Note: the PDK is modified. The flow below ran on ASAP7 with modified .lib files, in which the cells' delays, pin capacitances and power were randomly rescaled. The results are therefore not those of the original ASAP7. The other PDK files (.lef, .gds, wire RC) are unchanged.

`config.mk`:
```
export PLATFORM = asap7
export DESIGN_NAME = key_event
export DESIGN_NICKNAME = d
export VERILOG_FILES = /design/src/rtl/key_event_pkg.sv /design/src/rtl/key_event_counter.sv /design/src/rtl/key_event.sv
export SDC_FILE = /design/constraint.sdc
export NUM_CORES = 1
export LEC_CHECK = 0
export BC_NLDM_LIB_FILES = /design/modified/asap7sc7p5t_AO_RVT_FF_nldm_211120.lib /design/modified/asap7sc7p5t_INVBUF_RVT_FF_nldm_220122.lib /design/modified/asap7sc7p5t_OA_RVT_FF_nldm_211120.lib /design/modified/asap7sc7p5t_SIMPLE_RVT_FF_nldm_211120.lib /design/modified/asap7sc7p5t_SEQ_RVT_FF_nldm_220123.lib
export BUFFER_PORTS_ARGS = -buffer_cell BUFx4_ASAP7_75t_R
export CAP_MARGIN = 30
export CORE_MARGIN = 3
export CORE_UTILIZATION = 51
export CORNER = BC
export CTS_CLUSTER_SIZE = 20
export DETAILED_ROUTE_END_ITERATION = 16
export GPL_TIMING_DRIVEN = 1
export PLACE_DENSITY = 0.75
export SLEW_MARGIN = 15
export SYNTH_ARGS = -nofsm -noshare
export SYNTH_HDL_FRONTEND = slang
export SYNTH_SLANG_ARGS = --single-unit
```
`constraint.sdc`:
```
# times in ps, capacitances in fF
create_clock -name clk -period 185 [get_ports clk]
set_input_delay 37 -clock clk [delete_from_list [all_inputs] [get_ports clk]]
set_output_delay 37 -clock clk [all_outputs]
set_load 3 [all_outputs]
```
`src/rtl/key_event_pkg.sv`:
```
// Shared definitions for the key event decoder: state encoding and default timing.
package key_event_pkg;

  typedef enum logic [1:0] {
    KEY_ST_IDLE    = 2'd0,
    KEY_ST_PRESSED = 2'd1,
    KEY_ST_REPEAT  = 2'd2
  } key_state_t;

  localparam int DEFAULT_LONG_PRESS_CYCLES    = 8;
  localparam int DEFAULT_REPEAT_PERIOD_CYCLES = 4;
  localparam int DEFAULT_COUNT_BIT_WIDTH      = 4;
  localparam int DEFAULT_EVENT_COUNT_WIDTH    = 8;

endpackage

```
`src/rtl/key_event_counter.sv`:
```
// Wrapping event counter with synchronous clear and increment enable.
module key_event_counter #(
  parameter int WIDTH = 8
) (
  input  logic             clk,
  input  logic             i_clear,
  input  logic             i_inc,
  output logic [WIDTH-1:0] o_count
);

  logic [WIDTH-1:0] r_count;

  always_ff @(posedge clk) begin
    if (i_clear) begin
      r_count <= '0;
    end else if (i_inc) begin
      r_count <= r_count + 1'b1;
    end
  end

  assign o_count = r_count;

endmodule

```
`src/rtl/key_event.sv`:
```
// Turns a debounced active-low key into registered press/release/long/repeat pulses
// and keeps a wrapping count of press plus repeat events.
module key_event
  import key_event_pkg::*;
#(
  parameter int LONG_PRESS_CYCLES    = DEFAULT_LONG_PRESS_CYCLES,
  parameter int REPEAT_PERIOD_CYCLES = DEFAULT_REPEAT_PERIOD_CYCLES,
  parameter int COUNT_BIT_WIDTH      = DEFAULT_COUNT_BIT_WIDTH,
  parameter int EVENT_COUNT_WIDTH    = DEFAULT_EVENT_COUNT_WIDTH
) (
  input  logic                         clk,
  input  logic                         reset,
  input  logic                         tick,
  input  logic                         signal_debounced_n,
  output logic                         key_press,
  output logic                         key_release,
  output logic                         key_long,
  output logic                         key_repeat,
  output logic                         key_held,
  output logic [EVENT_COUNT_WIDTH-1:0] event_count
);

  if (LONG_PRESS_CYCLES < 1 || LONG_PRESS_CYCLES > (1 << COUNT_BIT_WIDTH)) begin : g_bad_long
    $error("key_event: LONG_PRESS_CYCLES out of range");
  end
  if (REPEAT_PERIOD_CYCLES < 1 || REPEAT_PERIOD_CYCLES > (1 << COUNT_BIT_WIDTH)) begin : g_bad_repeat
    $error("key_event: REPEAT_PERIOD_CYCLES out of range");
  end

  localparam logic [COUNT_BIT_WIDTH-1:0] LONG_LAST   = COUNT_BIT_WIDTH'(LONG_PRESS_CYCLES - 1);
  localparam logic [COUNT_BIT_WIDTH-1:0] REPEAT_LAST = COUNT_BIT_WIDTH'(REPEAT_PERIOD_CYCLES - 1);

  key_state_t                 r_state;
  key_state_t                 w_next_state;
  logic [COUNT_BIT_WIDTH-1:0] r_count;
  logic [COUNT_BIT_WIDTH-1:0] w_next_count;
  logic                       w_press;
  logic                       w_release;
  logic                       w_long;
  logic                       w_repeat;

  always_ff @(posedge clk) begin
    if (reset) begin
      r_state     <= KEY_ST_IDLE;
      r_count     <= '0;
      key_press   <= 1'b0;
      key_release <= 1'b0;
      key_long    <= 1'b0;
      key_repeat  <= 1'b0;
      key_held    <= 1'b0;
    end else begin
      r_state     <= w_next_state;
      r_count     <= w_next_count;
      key_press   <= w_press;
      key_release <= w_release;
      key_long    <= w_long;
      key_repeat  <= w_repeat;
      key_held    <= (w_next_state != KEY_ST_IDLE);
    end
  end

  // Release is tested before tick so a release never coincides with long/repeat.
  always_comb begin
    w_next_state = r_state;
    w_next_count = r_count;
    w_press      = 1'b0;
    w_release    = 1'b0;
    w_long       = 1'b0;
    w_repeat     = 1'b0;
    case (r_state)
      KEY_ST_IDLE: begin
        if (!signal_debounced_n) begin
          w_next_state = KEY_ST_PRESSED;
          w_press      = 1'b1;
          w_next_count = '0;
        end
      end
      KEY_ST_PRESSED: begin
        if (signal_debounced_n) begin
          w_next_state = KEY_ST_IDLE;
          w_release    = 1'b1;
          w_next_count = '0;
        end else if (tick && r_count == LONG_LAST) begin
          w_next_state = KEY_ST_REPEAT;
          w_long       = 1'b1;
          w_next_count = '0;
        end else if (tick) begin
          w_next_count = r_count + 1'b1;
        end
      end
      KEY_ST_REPEAT: begin
        if (signal_debounced_n) begin
          w_next_state = KEY_ST_IDLE;
          w_release    = 1'b1;
          w_next_count = '0;
        end else if (tick && r_count == REPEAT_LAST) begin
          w_repeat     = 1'b1;
          w_next_count = '0;
        end else if (tick) begin
          w_next_count = r_count + 1'b1;
        end
      end
      default: begin
        w_next_state = KEY_ST_IDLE;
        w_next_count = '0;
      end
    endcase
  end

  // Counting the same pulses that are being registered keeps event_count aligned with them.
  key_event_counter #(
    .WIDTH(EVENT_COUNT_WIDTH)
  ) u_counter (
    .clk    (clk),
    .i_clear(reset),
    .i_inc  (w_press | w_repeat),
    .o_count(event_count)
  );

endmodule

```
`asap7_excerpts/config.mk`:
```
# From asap7/config.mk (excerpt)
# The design's config.mk overrides what is set with ?=.
export DONT_USE_CELLS          = *x1p*_ASAP7* *xp*_ASAP7*
export DONT_USE_CELLS          += SDF* ICG*
export IO_PLACER_H             ?= M4
export IO_PLACER_V             ?= M5
export MIN_ROUTING_LAYER       ?= M2
export MIN_CLK_ROUTING_LAYER   ?= M4
export MAX_ROUTING_LAYER       ?= M7
```
`asap7_excerpts/tech.lef`:
```
# From asap7/lef/asap7_tech_1x_201209.lef (excerpt)
LAYER M2
  TYPE ROUTING ;
  DIRECTION HORIZONTAL ;
  WIDTH 0.018 ;
  PITCH 0.045 0.036 ;
END M2
LAYER M3
  TYPE ROUTING ;
  DIRECTION VERTICAL ;
  PITCH 0.036 ;
  WIDTH 0.018 ;
END M3
LAYER M4
  TYPE ROUTING ;
  DIRECTION HORIZONTAL ;
  PITCH 0.048 ;
  WIDTH 0.024 ;
END M4
LAYER M5
  TYPE ROUTING ;
  DIRECTION VERTICAL ;
  PITCH 0.048 ;
  WIDTH 0.024 ;
END M5
LAYER M6
  TYPE ROUTING ;
  DIRECTION HORIZONTAL ;
  PITCH 0.064 ;
  WIDTH 0.032 ;
END M6
LAYER M7
  TYPE ROUTING ;
  DIRECTION VERTICAL ;
  PITCH 0.064 ;
  WIDTH 0.032 ;
  TYPE ROUTING ;
  DIRECTION VERTICAL ;
END M7
# From asap7/lef/asap7sc7p5t_28_R_1x_220121a.lef (excerpt)
SITE asap7sc7p5t
  CLASS CORE ;
  SIZE 0.054 BY 0.270 ;
END asap7sc7p5t
```
`asap7_excerpts/setRC.tcl`:
```
# From asap7/setRC.tcl (excerpt)
# Resistance in kohm and capacitance in fF, per um of wire. Final timing uses extracted values instead.
set_layer_rc -layer M2 -resistance 4.62311E-02 -capacitance 1.84542E-01
set_layer_rc -layer M3 -resistance 3.63251E-02 -capacitance 1.53955E-01
set_layer_rc -layer M4 -resistance 2.03083E-02 -capacitance 1.89434E-01
set_layer_rc -layer M5 -resistance 1.93005E-02 -capacitance 1.71593E-01
set_layer_rc -layer M6 -resistance 1.18619E-02 -capacitance 1.76146E-01
set_layer_rc -layer M7 -resistance 1.25311E-02 -capacitance 1.47030E-01
set_wire_rc -signal -resistance 3.23151E-02 -capacitance 1.73323E-01
set_wire_rc -clock -resistance 5.13971E-02 -capacitance 1.44549E-01
```
`asap7_excerpts/modified/cells.lib`:
```
/* Modified .lib (not the original ASAP7 values) */
/* An excerpt, not the whole library; the values are the modified ones that the flow read. It holds,
   for a selection of cell families, the type with the most total area after synthesis of run 1. It
   also covers part of the worst setup path after synthesis of run 1. Delay tables are given for
   some arcs of that path, cut to the rows and columns near its slews and loads. The other tables
   are samples, cut to their first index points. All files have the units and conditions of the
   first. Other cells, attributes and tables are omitted. */
/* /design/modified/asap7sc7p5t_AO_RVT_FF_nldm_211120.lib (modified) */
library (asap7sc7p5t_AO_RVT_FF_nldm_211120) {
  delay_model : table_lookup;
  capacitive_load_unit (1,ff);
  leakage_power_unit : "1pW";
  time_unit : "1ps";
  voltage_unit : "1V";
  input_threshold_pct_fall : 50;
  input_threshold_pct_rise : 50;
  nom_voltage : 0.77;
  output_threshold_pct_fall : 50;
  output_threshold_pct_rise : 50;
  slew_lower_threshold_pct_fall : 10;
  slew_lower_threshold_pct_rise : 10;
  slew_upper_threshold_pct_fall : 90;
  slew_upper_threshold_pct_rise : 90;
  lu_table_template (delay_template_7x7_x1) {
    variable_1 : input_net_transition;
    variable_2 : total_output_net_capacitance;
  }
  cell (AO21x1_ASAP7_75t_R) {
    area : 0.08748;
    leakage_power () {
      value : 85.2957;
    }
    pin (Y) {
      direction : output;
      function : "(A1 * A2) + (B)";
      timing () {
        related_pin : "A2";
        timing_sense : positive_unate;
        timing_type : combinational;
        cell_fall (delay_template_7x7_x1) {
          index_1 ("20, 40, 80");
          index_2 ("0.72, 1.44");
          values ( \
            "15.392, 17.3215", \
            "18.6299, 20.6147", \
            "23.3261, 25.4031" \
          );
        }
      }
    }
    pin (A1) {
      direction : input;
      capacitance : 0.564207;
    }
    pin (A2) {
      direction : input;
      capacitance : 0.577097;
    }
    pin (B) {
      direction : input;
      capacitance : 0.577361;
    }
  }
}
/* /design/modified/asap7sc7p5t_INVBUF_RVT_FF_nldm_220122.lib (modified) */
library (asap7sc7p5t_INVBUF_RVT_FF_nldm_211120) {
  lu_table_template (delay_template_7x7_x1) {
    variable_1 : input_net_transition;
    variable_2 : total_output_net_capacitance;
  }
  power_lut_template (power_template_7x7_x1) {
    variable_1 : input_transition_time;
    variable_2 : total_output_net_capacitance;
  }
  cell (BUFx2_ASAP7_75t_R) {
    area : 0.0729;
    leakage_power () {
      value : 70.4527;
    }
    pin (Y) {
      direction : output;
      function : "A";
    }
    pin (A) {
      direction : input;
      capacitance : 0.496256;
    }
  }
  cell (BUFx6f_ASAP7_75t_R) {
    area : 0.1458;
    pin (Y) {
      direction : output;
      function : "A";
      timing () {
        related_pin : "A";
        timing_sense : positive_unate;
        timing_type : combinational;
        cell_fall (delay_template_7x7_x1) {
          index_1 ("5, 10, 20");
          index_2 ("2.88, 5.76, 11.52");
          values ( \
            "10.3793, 11.8308, 14.27", \
            "11.8949, 13.3358, 15.7931", \
            "14.6321, 16.0954, 18.5076" \
          );
        }
      }
    }
    pin (A) {
      direction : input;
      capacitance : 1.14652;
    }
  }
  cell (INVx1_ASAP7_75t_R) {
    area : 0.04374;
    leakage_power () {
      value : 35.8778;
    }
    pin (Y) {
      direction : output;
      function : "!A";
      internal_power () {
        related_pin : "A";
        rise_power (power_template_7x7_x1) {
          index_1 ("5, 10");
          index_2 ("0.72, 1.44");
          values ( \
            "0.156114, 0.160783", \
            "0.150311, 0.153121" \
          );
        }
      }
    }
    pin (A) {
      direction : input;
      capacitance : 0.546973;
    }
  }
  cell (INVx2_ASAP7_75t_R) {
    area : 0.05832;
    pin (Y) {
      direction : output;
      function : "!A";
      timing () {
        related_pin : "A";
        timing_sense : negative_unate;
        timing_type : combinational;
        cell_fall (delay_template_7x7_x1) {
          index_1 ("5, 10, 20");
          index_2 ("1.44, 2.88, 5.76");
          values ( \
            "4.29529, 5.95624, 9.20554", \
            "5.36534, 7.39225, 10.7103", \
            "6.74673, 9.45182, 13.585" \
          );
        }
      }
    }
    pin (A) {
      direction : input;
      capacitance : 1.05636;
    }
  }
}
/* /design/modified/asap7sc7p5t_OA_RVT_FF_nldm_211120.lib (modified) */
library (asap7sc7p5t_OA_RVT_FF_nldm_211120) {
  lu_table_template (delay_template_7x7_x1) {
    variable_1 : input_net_transition;
    variable_2 : total_output_net_capacitance;
  }
  cell (OAI21x1_ASAP7_75t_R) {
    area : 0.11664;
    leakage_power () {
      value : 106.227;
    }
    pin (Y) {
      direction : output;
      function : "(!A1 * !A2) + (!B)";
      timing () {
        related_pin : "A1";
        timing_sense : negative_unate;
        timing_type : combinational;
        cell_rise (delay_template_7x7_x1) {
          index_1 ("5, 10, 20");
          index_2 ("0.72, 1.44, 2.88");
          values ( \
            "7.01417, 8.77684, 12.1872", \
            "8.39916, 10.1342, 13.555", \
            "10.7105, 12.8565, 16.5209" \
          );
        }
      }
    }
    pin (A1) {
      direction : input;
      capacitance : 1.28878;
    }
    pin (A2) {
      direction : input;
      capacitance : 1.12208;
    }
    pin (B) {
      direction : input;
      capacitance : 1.43405;
    }
  }
}
/* /design/modified/asap7sc7p5t_SIMPLE_RVT_FF_nldm_211120.lib (modified) */
library (asap7sc7p5t_SIMPLE_RVT_FF_nldm_250407) {
  lu_table_template (delay_template_7x7) {
    variable_1 : input_net_transition;
    variable_2 : total_output_net_capacitance;
  }
  power_lut_template (power_template_7x7) {
    variable_1 : input_transition_time;
    variable_2 : total_output_net_capacitance;
  }
  cell (AND3x1_ASAP7_75t_R) {
    area : 0.08748;
    cell_leakage_power : 78.0236;
    leakage_power () {
      value : 78.0236;
    }
    pin (Y) {
      direction : output;
      function : "(A * B * C)";
    }
    pin (A) {
      direction : input;
      capacitance : 0.692521;
    }
    pin (B) {
      direction : input;
      capacitance : 0.649194;
    }
    pin (C) {
      direction : input;
      capacitance : 0.684142;
    }
  }
  cell (AND3x2_ASAP7_75t_R) {
    area : 0.10206;
    pin (Y) {
      direction : output;
      function : "(A * B * C)";
      timing () {
        related_pin : "B";
        timing_sense : positive_unate;
        timing_type : combinational;
        cell_fall (delay_template_7x7) {
          index_1 ("10, 20, 40");
          index_2 ("1.44, 2.88");
          values ( \
            "13.9627, 16.038", \
            "16.9935, 19.0849", \
            "21.3201, 23.5188" \
          );
        }
      }
    }
    pin (A) {
      direction : input;
      capacitance : 0.693374;
    }
    pin (B) {
      direction : input;
      capacitance : 0.649075;
    }
    pin (C) {
      direction : input;
      capacitance : 0.684249;
    }
  }
  cell (NAND2x1_ASAP7_75t_R) {
    area : 0.08748;
    cell_leakage_power : 67.9112;
    leakage_power () {
      value : 67.9112;
    }
    pin (Y) {
      direction : output;
      function : "(!A) + (!B)";
      timing () {
        related_pin : "A";
        timing_sense : negative_unate;
        timing_type : combinational;
        cell_rise (delay_template_7x7) {
          index_1 ("5, 10");
          index_2 ("0.72, 1.44");
          values ( \
            "5.81621, 7.3179", \
            "7.04549, 8.55615" \
          );
        }
      }
    }
    pin (A) {
      direction : input;
      capacitance : 0.981872;
    }
    pin (B) {
      direction : input;
      capacitance : 0.9833;
    }
  }
  cell (NOR2x1_ASAP7_75t_R) {
    area : 0.08748;
    cell_leakage_power : 40.3682;
    leakage_power () {
      value : 40.3682;
    }
    pin (Y) {
      direction : output;
      function : "(!A * !B)";
      timing () {
        related_pin : "A";
        timing_sense : negative_unate;
        timing_type : combinational;
        cell_rise (delay_template_7x7) {
          index_1 ("5, 10, 20");
          index_2 ("0.72, 1.44");
          values ( \
            "7.75681, 9.91643", \
            "9.1501, 11.3786", \
            "10.9451, 13.6021" \
          );
        }
      }
    }
    pin (A) {
      direction : input;
      capacitance : 1.24196;
    }
    pin (B) {
      direction : input;
      capacitance : 1.25878;
    }
  }
  cell (OR4x1_ASAP7_75t_R) {
    area : 0.10206;
    cell_leakage_power : 59.4124;
    leakage_power () {
      value : 59.4124;
    }
    pin (Y) {
      direction : output;
      function : "(A) + (B) + (C) + (D)";
    }
    pin (A) {
      direction : input;
      capacitance : 0.689777;
    }
    pin (B) {
      direction : input;
      capacitance : 0.644327;
    }
    pin (C) {
      direction : input;
      capacitance : 0.642951;
    }
    pin (D) {
      direction : input;
      capacitance : 0.661965;
    }
  }
  cell (OR5x1_ASAP7_75t_R) {
    area : 0.11664;
    pin (Y) {
      direction : output;
      function : "(A) + (B) + (C) + (D) + (E)";
      timing () {
        related_pin : "D";
        timing_sense : positive_unate;
        timing_type : combinational;
        cell_fall (delay_template_7x7) {
          index_1 ("5, 10");
          index_2 ("2.88, 5.76");
          values ( \
            "46.4297, 56.4527", \
            "47.5177, 57.5519" \
          );
        }
      }
    }
    pin (A) {
      direction : input;
      capacitance : 0.595707;
    }
    pin (B) {
      direction : input;
      capacitance : 0.548602;
    }
    pin (C) {
      direction : input;
      capacitance : 0.546498;
    }
    pin (D) {
      direction : input;
      capacitance : 0.546924;
    }
    pin (E) {
      direction : input;
      capacitance : 0.589731;
    }
  }
  cell (XNOR2x2_ASAP7_75t_R) {
    area : 0.16038;
    cell_leakage_power : 128.123;
    leakage_power () {
      value : 128.123;
    }
    pin (Y) {
      direction : output;
      function : "(A * B) + (!A * !B)";
      timing () {
        related_pin : "A";
        timing_sense : non_unate;
        timing_type : combinational;
        cell_rise (delay_template_7x7) {
          index_1 ("5, 10, 20");
          index_2 ("1.44, 2.88");
          values ( \
            "24.675, 27.3732", \
            "26.0499, 28.7546", \
            "28.4564, 31.1575" \
          );
        }
      }
      internal_power () {
        related_pin : "B";
        rise_power (power_template_7x7) {
          index_1 ("5, 10, 20");
          index_2 ("1.44, 2.88");
          values ( \
            "2.02439, 2.05634", \
            "2.00505, 2.03509", \
            "1.99333, 2.02396" \
          );
        }
      }
    }
    pin (A) {
      direction : input;
      capacitance : 0.930726;
    }
    pin (B) {
      direction : input;
      capacitance : 0.872332;
    }
  }
}
/* /design/modified/asap7sc7p5t_SEQ_RVT_FF_nldm_220123.lib (modified) */
library (asap7sc7p5t_SEQ_RVT_FF_nldm_220123) {
  lu_table_template (delay_template_7x7) {
    variable_1 : input_net_transition;
    variable_2 : total_output_net_capacitance;
  }
  power_lut_template (passive_power_template_7x1) {
    variable_1 : input_transition_time;
  }
  cell (DFFHQNx1_ASAP7_75t_R) {
    area : 0.2916;
    leakage_power () {
      value : 224.54;
    }
    pin (QN) {
      direction : output;
      function : "IQN";
      timing () {
        related_pin : "CLK";
        timing_sense : non_unate;
        timing_type : rising_edge;
        cell_rise (delay_template_7x7) {
          index_1 ("5, 10, 20");
          index_2 ("0.72, 1.44, 2.88");
          values ( \
            "24.6411, 27.0729, 31.049", \
            "25.7893, 28.1921, 32.1727", \
            "27.6609, 30.0942, 34.0696" \
          );
        }
      }
    }
    pin (CLK) {
      direction : input;
      capacitance : 0.407168;
      internal_power () {
        when : "(!D * !QN)";
        fall_power (passive_power_template_7x1) {
          index_1 ("5, 10");
          values ( \
            "1.2117, 1.20192" \
          );
        }
      }
    }
    pin (D) {
      direction : input;
      capacitance : 0.484653;
    }
    ff (IQN,IQNN) {
      clocked_on : "CLK";
      next_state : "!D";
    }
  }
}
```
Results with the modified .lib:
**The excerpt's cells in the synthesized netlist of run 1**

Cells by type:

| library cell | number | total area (um^2) |
|---|---|---|
| DFFHQNx1 | 19 | 5.540 |
| INVx1 | 20 | 0.875 |
| XNOR2x2 | 4 | 0.642 |
| AND3x1 | 7 | 0.612 |
| OR4x1 | 6 | 0.612 |
| OAI21x1 | 5 | 0.583 |
| AO21x1 | 6 | 0.525 |
| BUFx2 | 6 | 0.437 |
| NOR2x1 | 4 | 0.350 |
| OR5x1 | 2 | 0.233 |
| INVx2 | 3 | 0.175 |
| NAND2x1 | 2 | 0.175 |
| BUFx6f | 1 | 0.146 |
| AND3x2 | 1 | 0.102 |
| other types (12) | 20 | 2.245 |
| total | 106 | 13.253 |

**Worst setup path after synthesis of run 1, arc by arc**

OpenSTA, ideal clock, no wires.

- Path type: input -> register
- Arrival at the input port: 37.0 ps

Arcs:

| library cell | arc | transitions | slew at the input (ps) | output load (fF) | arc delay (ps) | arrival at the output (ps) |
|---|---|---|---|---|---|---|
| INVx2 | A -> Y | rise -> fall | 0.0 | 1.87 | 3.6 | 40.6 |
| OR5x1 | D -> Y | fall -> fall | 4.5 | 3.28 | 47.7 | 88.3 |
| AO21x1 | A2 -> Y | fall -> fall | 28.9 | 1.14 | 18.0 | 106.3 |
| BUFx6f | A -> Y | fall -> fall | 8.5 | 7.50 | 13.6 | 119.9 |
| OR5x1 | E -> Y | fall -> fall | 8.7 | 0.64 | 37.5 | 157.4 |
| AND3x2 | B -> Y | fall -> fall | 12.8 | 0.48 | 13.4 | 170.9 |

- Arrival: 170.9 ps
- Data required time: 181.2 ps
- Setup slack: 10.3 ps

Results with the modified .lib:
==> results.yml, run 1 <==
clocking:
  hold_buffers: 0
  cts_tree: "built"
  post-cts-setup-buffer-count: 0
  clock_latency_ps: 27
  numCtsBuffers: 3
  clock_path_buffers: 2
  cts_resized: 0
  clk_pin_slew_ps: 17
  clockRootBuffer: "BUFx2"
  cts.sinks: 19
  htree_levels: 1
synth:
  synth-seq-cells: 19
  yosysTopAreaCellShare_pct: 41.8
  syn_nets: 110
  yosysTopAreaCell: "DFFHQNx1"
  synth_seq_area_share_pct: 41.8
  yosysWarnings: 1
  synth_area_sq_um: 13.3
  ys.flop_type: "DFFHQNx1"
  yosysMostFrequentCell: "INVx1"
  synth.avg_cell_area_sq_um: 0.125
  synthCells: 106
  synth-async-reset-ratio_pct: 0
  synth_cell_types: 26
  ys_top_cells_by_area: "DFFHQNx1, INVx1, XNOR2x2"
  synth_common_cells: "INVx1, DFFHQNx1, AND3x1"
finish:
  layout.nets: 128
  num_antenna_cells: 0
  area_growth_pct: 20.2
  nFillCells: 133
  layout-drive-gt1-share_pct: 33.3
  multiInputGateArea_sq_um: 6.08
  seqCellArea_sq_um: 5.54
routing:
  m3_length_um: 109
  drt_iter0_drc: 6
  wl_per_cell_um: 1.50
  drt_pass1_iterations: 2
  wl_um: 236
  wl_m2_um: 92
  ant_nets: 0
  dr_total_vias: 924
  vias_per_cell: 5.89
  drc: 0
  wl_m4_um: 20
critical_path:
  slowest_stage: "OR5x1"
  critPathKind: "reg2reg"
  critPathRequiredTime_ps: 208
  end_kind: "flop"
  cp-start-kind: "flop"
  slowest_delay_ps: 40
  worstPathArrival_ps: 185
  worstPathMaxFanout: 4
  path_cells: "INVx2 > OR5x1 > BUFx3 > AOI211x1 > XNOR2x2 > AND2x2"
sta:
  setup_tns_ps: 0
  tightest_slew_ps: 64.8
  fin_crit_ps: 161
  setup_viol: 0
  fmax_ghz: 6.20
  worst_slack_ps: 23.6
  timing.final.max_slew_violations: 0
  relSlewSlack_pct: 79.8
  hold_viol: 0
  min_period_over_period_pct: 87.2
  fin_skew_ps: 1.81
  rsz0062_at_grt: "no"
min_path:
  min_path_type: "in2reg"
floorplan:
  coreArea_sq_um: 23.1
  dieArea_sq_um: 123
  io_pins: 17
  row_count: 17
  die_w_um: 11.1
  die_y_um: 11.1
  initial_utilization_pct: 57.5
run:
  cap_viol_max_count: 0
pwr:
  peakVddDrop_uv: 8130
  leakagePower_nw: 11.0
  power-per-cell-area_mw_per_mm2: 23900
status:
  status: "finished clean"
global_route:
  grt_max_degree: 13
  overflow: 0
  grt_pass1_vias: 862
  grt_pass1_wl_um: 370
  grt_usage_pct: 2.32
place:
  pre_cts_ws_ps: 0.311
  gp_routability_congestion: 0.468
  dp_hpwl_um: 198
  port_buffers: 16
[area by class of cell]
| class | instances | share of cell area (%) |
|---|---|---|
| multi-input combinational | 57 | 38.2 |
| timing repair buffer | 20 | 12.4 |
| sequential | 19 | 34.8 |
| tap | 34 | 6.22 |
| inverter | 23 | 6.59 |
| clock buffer | 4 | 1.83 |
[per-stage QoR]
stage	instance area (sq um)	instances	hold slack, ps	total power [mW]	util (%)
3_3_place_gp	15.6	153	35.4	0.311	67.9
6_report	15.9	157	21.2	0.381	69.1
5_1_grt	15.9	157	19.0	0.389	69.1
2_1_floorplan	13.3	106	34.9	0.302	-
3_5_place_dp	15.6	153	36.0	0.312	67.9
4_1_cts	15.9	157	20.5	0.384	69.1
[path summary, 6_finish.rpt]
check | from | end | slack, ps | depth (start not counted)
worst max-delay path | r_count[3] | u_counter.o_count[5] | 24 | 6
worst min-delay path | reset | r_count[3] | 21 | 2
worst max register to register | r_count[3] | u_counter.o_count[5] | 24 | 6
worst min register to register | r_count[3] | key_long | 36 | 1
[placed cells by master (no fill, tap or decap)]
cell type,instances
AND3x2,1
AO32x1,1
AOI21x1,2
OAI21x1,5
OR4x1,6
AND4x1,1
BUFx2,4
AOI211x1,1
OR2x2,2
OA21x2,1
NOR2x1,4
BUFx4,16
INVx2,3
DFFHQNx1,19
OR3x1,3
AND5x1,1
AO21x1,6
OR5x1,2
XNOR2x2,4
NAND2x1,2
BUFx3,4
AO31x2,1
AND2x2,4
AO22x1,2
INVx1,20
OA211x2,1
AND3x1,7
[cells by family after synthesis]
| group | after synthesis | synth area share (%) |
|---|---|---|
| buf+inv | 30 | 12.3 |
| flops | 19 | 41.8 |
| simple gates | 33 | 23.3 |
| compound gates | 20 | 17.7 |
| xor+xnor | 4 | 4.84 |
[report_power, final]
group	total (mW)	internal (mW)	leakage [nW]	switching (mW)
Clock	0.0795	0.0411	0.141	0.0384
Combinational	0.0372	0.0222	6.22	0.0150
Sequential	0.265	0.262	4.64	0.00250
Total	0.381	0.325	11.0	0.0559
[registers in the layout, summed over array words and instances, names as in the netlist]
signal and flops:
key_repeat 1, r_state 2, u_counter.o_count 8, key_release 1, key_press 1, r_count 4
key_held 1, key_long 1
[per-layer routing]
layer | share of wire (%) | vias to the layer above | GRT usage (%)
M6 | 0 | 0 | 0
M5 | 5.9 | 0 | 1.11
M3 | 46 | 53 | 4.13
M2 | 39 | 474 | 5.03
M7 | 0 | - | 0
M4 | 8.5 | 15 | 1.04
M1 | - | 382 | -
[critical path, delay by kind of cell (launching register included)]
kind            cells  cell delay, ps
compound gates      1              16
simple gates        2              54
flops               1              32
buf+inv             2              25
xor+xnor            1              29
Note: power is estimated with default switching activity, not from simulation.
==> run 2, diff against run 1 <==
--- a/config.mk
+++ b/config.mk
@@ -5,6 +5,7 @@
 export SDC_FILE = /design/constraint.sdc
 export NUM_CORES = 1
 export LEC_CHECK = 0
+export ABC_AREA = 1
 export BC_NLDM_LIB_FILES = /design/modified/asap7sc7p5t_AO_RVT_FF_nldm_211120.lib /design/modified/asap7sc7p5t_INVBUF_RVT_FF_nldm_220122.lib /design/modified/asap7sc7p5t_OA_RVT_FF_nldm_211120.lib /design/modified/asap7sc7p5t_SIMPLE_RVT_FF_nldm_211120.lib /design/modified/asap7sc7p5t_SEQ_RVT_FF_nldm_220123.lib
 export BUFFER_PORTS_ARGS = -buffer_cell BUFx4_ASAP7_75t_R
 export CAP_MARGIN = 30
@@ -14,7 +15,7 @@
 export CTS_CLUSTER_SIZE = 20
 export DETAILED_ROUTE_END_ITERATION = 16
 export GPL_TIMING_DRIVEN = 1
-export PLACE_DENSITY = 0.75
+export PLACE_DENSITY = 0.74
 export SLEW_MARGIN = 15
 export SYNTH_ARGS = -nofsm -noshare
 export SYNTH_HDL_FRONTEND = slang
Results with the modified .lib:
==> run 2 against run 1 <==
  * Power is 2.1% higher
  * Critical path depth is 1 higher
  * Clock power is 2.9% higher
  * Final cell count is 21% higher
  * Non-clock buffer count is 4 lower
  * Flip-flop and latch count stayed put
  * First-iteration DRC count grew to 7.0 times the previous value
  * Clock skew is 0.63 ps higher
  * Core utilization is 2.7 points lower
==> results.yml, run 2 <==
sta:
  min_period_over_period_pct: 75.8
  worst_slack_ps: 44.9
  rsz0062_at_grt: "no"
  fin_skew_ps: 2.44
  timing.final.max_slew_violations: 0
  relSlewSlack_pct: 82.1
  setup_viol: 0
  setup_tns_ps: 0
  fmax_ghz: 7.14
  hold_viol: 0
  tightest_slew_ps: 57.4
  fin_crit_ps: 140
synth:
  yosysWarnings: 1
  synth_area_sq_um: 15.8
  synth-async-reset-ratio_pct: 0
  ys.flop_type: "DFFHQNx1"
  synth_seq_area_share_pct: 35.0
  synthCells: 133
  yosysTopAreaCellShare_pct: 35.0
  synth-seq-cells: 19
  yosysTopAreaCell: "DFFHQNx1"
  synth_cell_types: 22
  synth_common_cells: "INVx1, NAND2x1, DFFHQNx1, AOI21x1, OAI21x1"
  syn_nets: 137
  ys_top_cells_by_area: "DFFHQNx1, NAND2x1, INVx1"
  yosysMostFrequentCell: "INVx1"
  synth.avg_cell_area_sq_um: 0.119
global_route:
  grt_usage_pct: 2.30
  grt_pass1_vias: 977
  overflow: 0
  grt_pass1_wl_um: 412
  grt_max_degree: 11
floorplan:
  io_pins: 17
  die_w_um: 11.6
  die_y_um: 11.6
  initial_utilization_pct: 56.0
  row_count: 19
  dieArea_sq_um: 134
  coreArea_sq_um: 28.3
place:
  place_inst: 186
  pre_cts_ws_ps: 30.6
  post_dp_cell_area_sq_um: 18.5
  gp_routability_congestion: 0.468
  port_buffers: 16
  dp_hpwl_um: 204
routing:
  vias_per_cell: 5.11
  drt_iter0_drc: 42
  wl_m2_um: 98
  m3_length_um: 103
  drt_pass1_iterations: 2
  wl_m4_um: 21
  wl_um: 234
  dr_total_vias: 971
  wl_per_cell_um: 1.23
  drc: 0
  ant_nets: 0
pwr:
  peakVddDrop_uv: 8820
  power-per-cell-area_mw_per_mm2: 20700
  leakagePower_nw: 13.0
status:
  status: "finished clean"
critical_path:
  worstPathArrival_ps: 163
  cp_num_buf_inv: 1
  crit_family: "simple AND/OR/NAND/NOR gates"
  end_kind: "flop"
  slowest_delay_ps: 39
  crit_path_frequent_cell: "NAND2x1"
  path_cells: "NAND2x1 > INVx1 > NAND2x1 > OAI21x1 > NAND2x1 > AND2x2 > AND2x4"
  slowest_stage: "DFFHQNx1"
  worstPathMaxFanout: 8
  critPathRequiredTime_ps: 208
  cp-start-kind: "flop"
  critPathKind: "reg2reg"
finish:
  layout.nets: 157
  layout-drive-gt1-share_pct: 32.2
  num_antenna_cells: 0
  mostFrequentLayoutCell: "INVx1"
  largest_reg_flops: 8
  final_area_sq_um: 18.8
  instances_no_fill: 190
  final_cell_mix: "INVx1, NAND2x1, DFFHQNx1"
  area_growth_pct: 18.7
clocking:
  hold_buffers: 0
  clock_path_buffers: 2
  clk_pin_slew_ps: 19
  clock_latency_ps: 29
  cts.sinks: 19
  htree_levels: 1
  numCtsBuffers: 3
  clockRootBuffer: "BUFx2"
  post-cts-setup-buffer-count: 0
  cts_tree: "built"
  cts_resized: 0
run:
  cap_viol_max_count: 0
min_path:
  min_path_type: "in2reg"
## run 2: cells by family after synthesis
logic type,count (synthesis),share of synthesized area [%]
AND/OR/NAND/NOR,51,34.5
buffers and inverters,39,13.3
AO/OA/AOI/OAI,22,15.2
flip-flops,19,35.0
XOR/XNOR,2,2.03
## run 2: per-layer routing
| metal | GRT usage, % | up-vias | part of all wire (%) |
|---|---|---|---|
| M2 | 5.00 | 487 | 42 |
| M1 | - | 429 | - |
| M6 | 0 | 0 | 0 |
| M5 | 0.741 | 0 | 4.3 |
| M3 | 4.26 | 43 | 44 |
| M4 | 1.21 | 12 | 9.0 |
| M7 | 0 | - | 0 |
## run 2: power by group
part	switching, mW	internal [mW]
combinational	0.0227	0.0205
clock	0.0407	0.0411
sequential	0.00352	0.261
total	0.0669	0.323
## run 2: final timing paths
path	from	to	slack, ps	cells past startpoint
hold reg to reg	u_counter.o_count[6]	u_counter.o_count[6]	27	1
hold / removal	reset	r_count[3]	22	2
setup reg to reg	r_state[0]	u_counter.o_count[5]	45	7
setup / recovery	r_state[0]	u_counter.o_count[5]	45	7
## run 2: final cells by class
cell class	instances	area, sq um
fillers	160	9.48
multi-input cells	75	8.18
repair buffers	16	1.63
well taps	38	1.11
clock buffers	4	0.292
inverters	38	2.03
flip-flops and latches	19	5.54
## run 2: metrics by stage
| stage | power (mW) | hold slack [ps] | util [%] |
|---|---|---|---|
| 6_report | 0.389 | 22.1 | 66.5 |
| 4_1_cts | 0.391 | 22.4 | 66.5 |
| 3_5_place_dp | 0.318 | 26.5 | 65.4 |
| 3_3_place_gp | 0.318 | 26.0 | 65.4 |
| 5_1_grt | 0.398 | 21.5 | 66.5 |
| 2_1_floorplan | 0.306 | 25.1 | - |
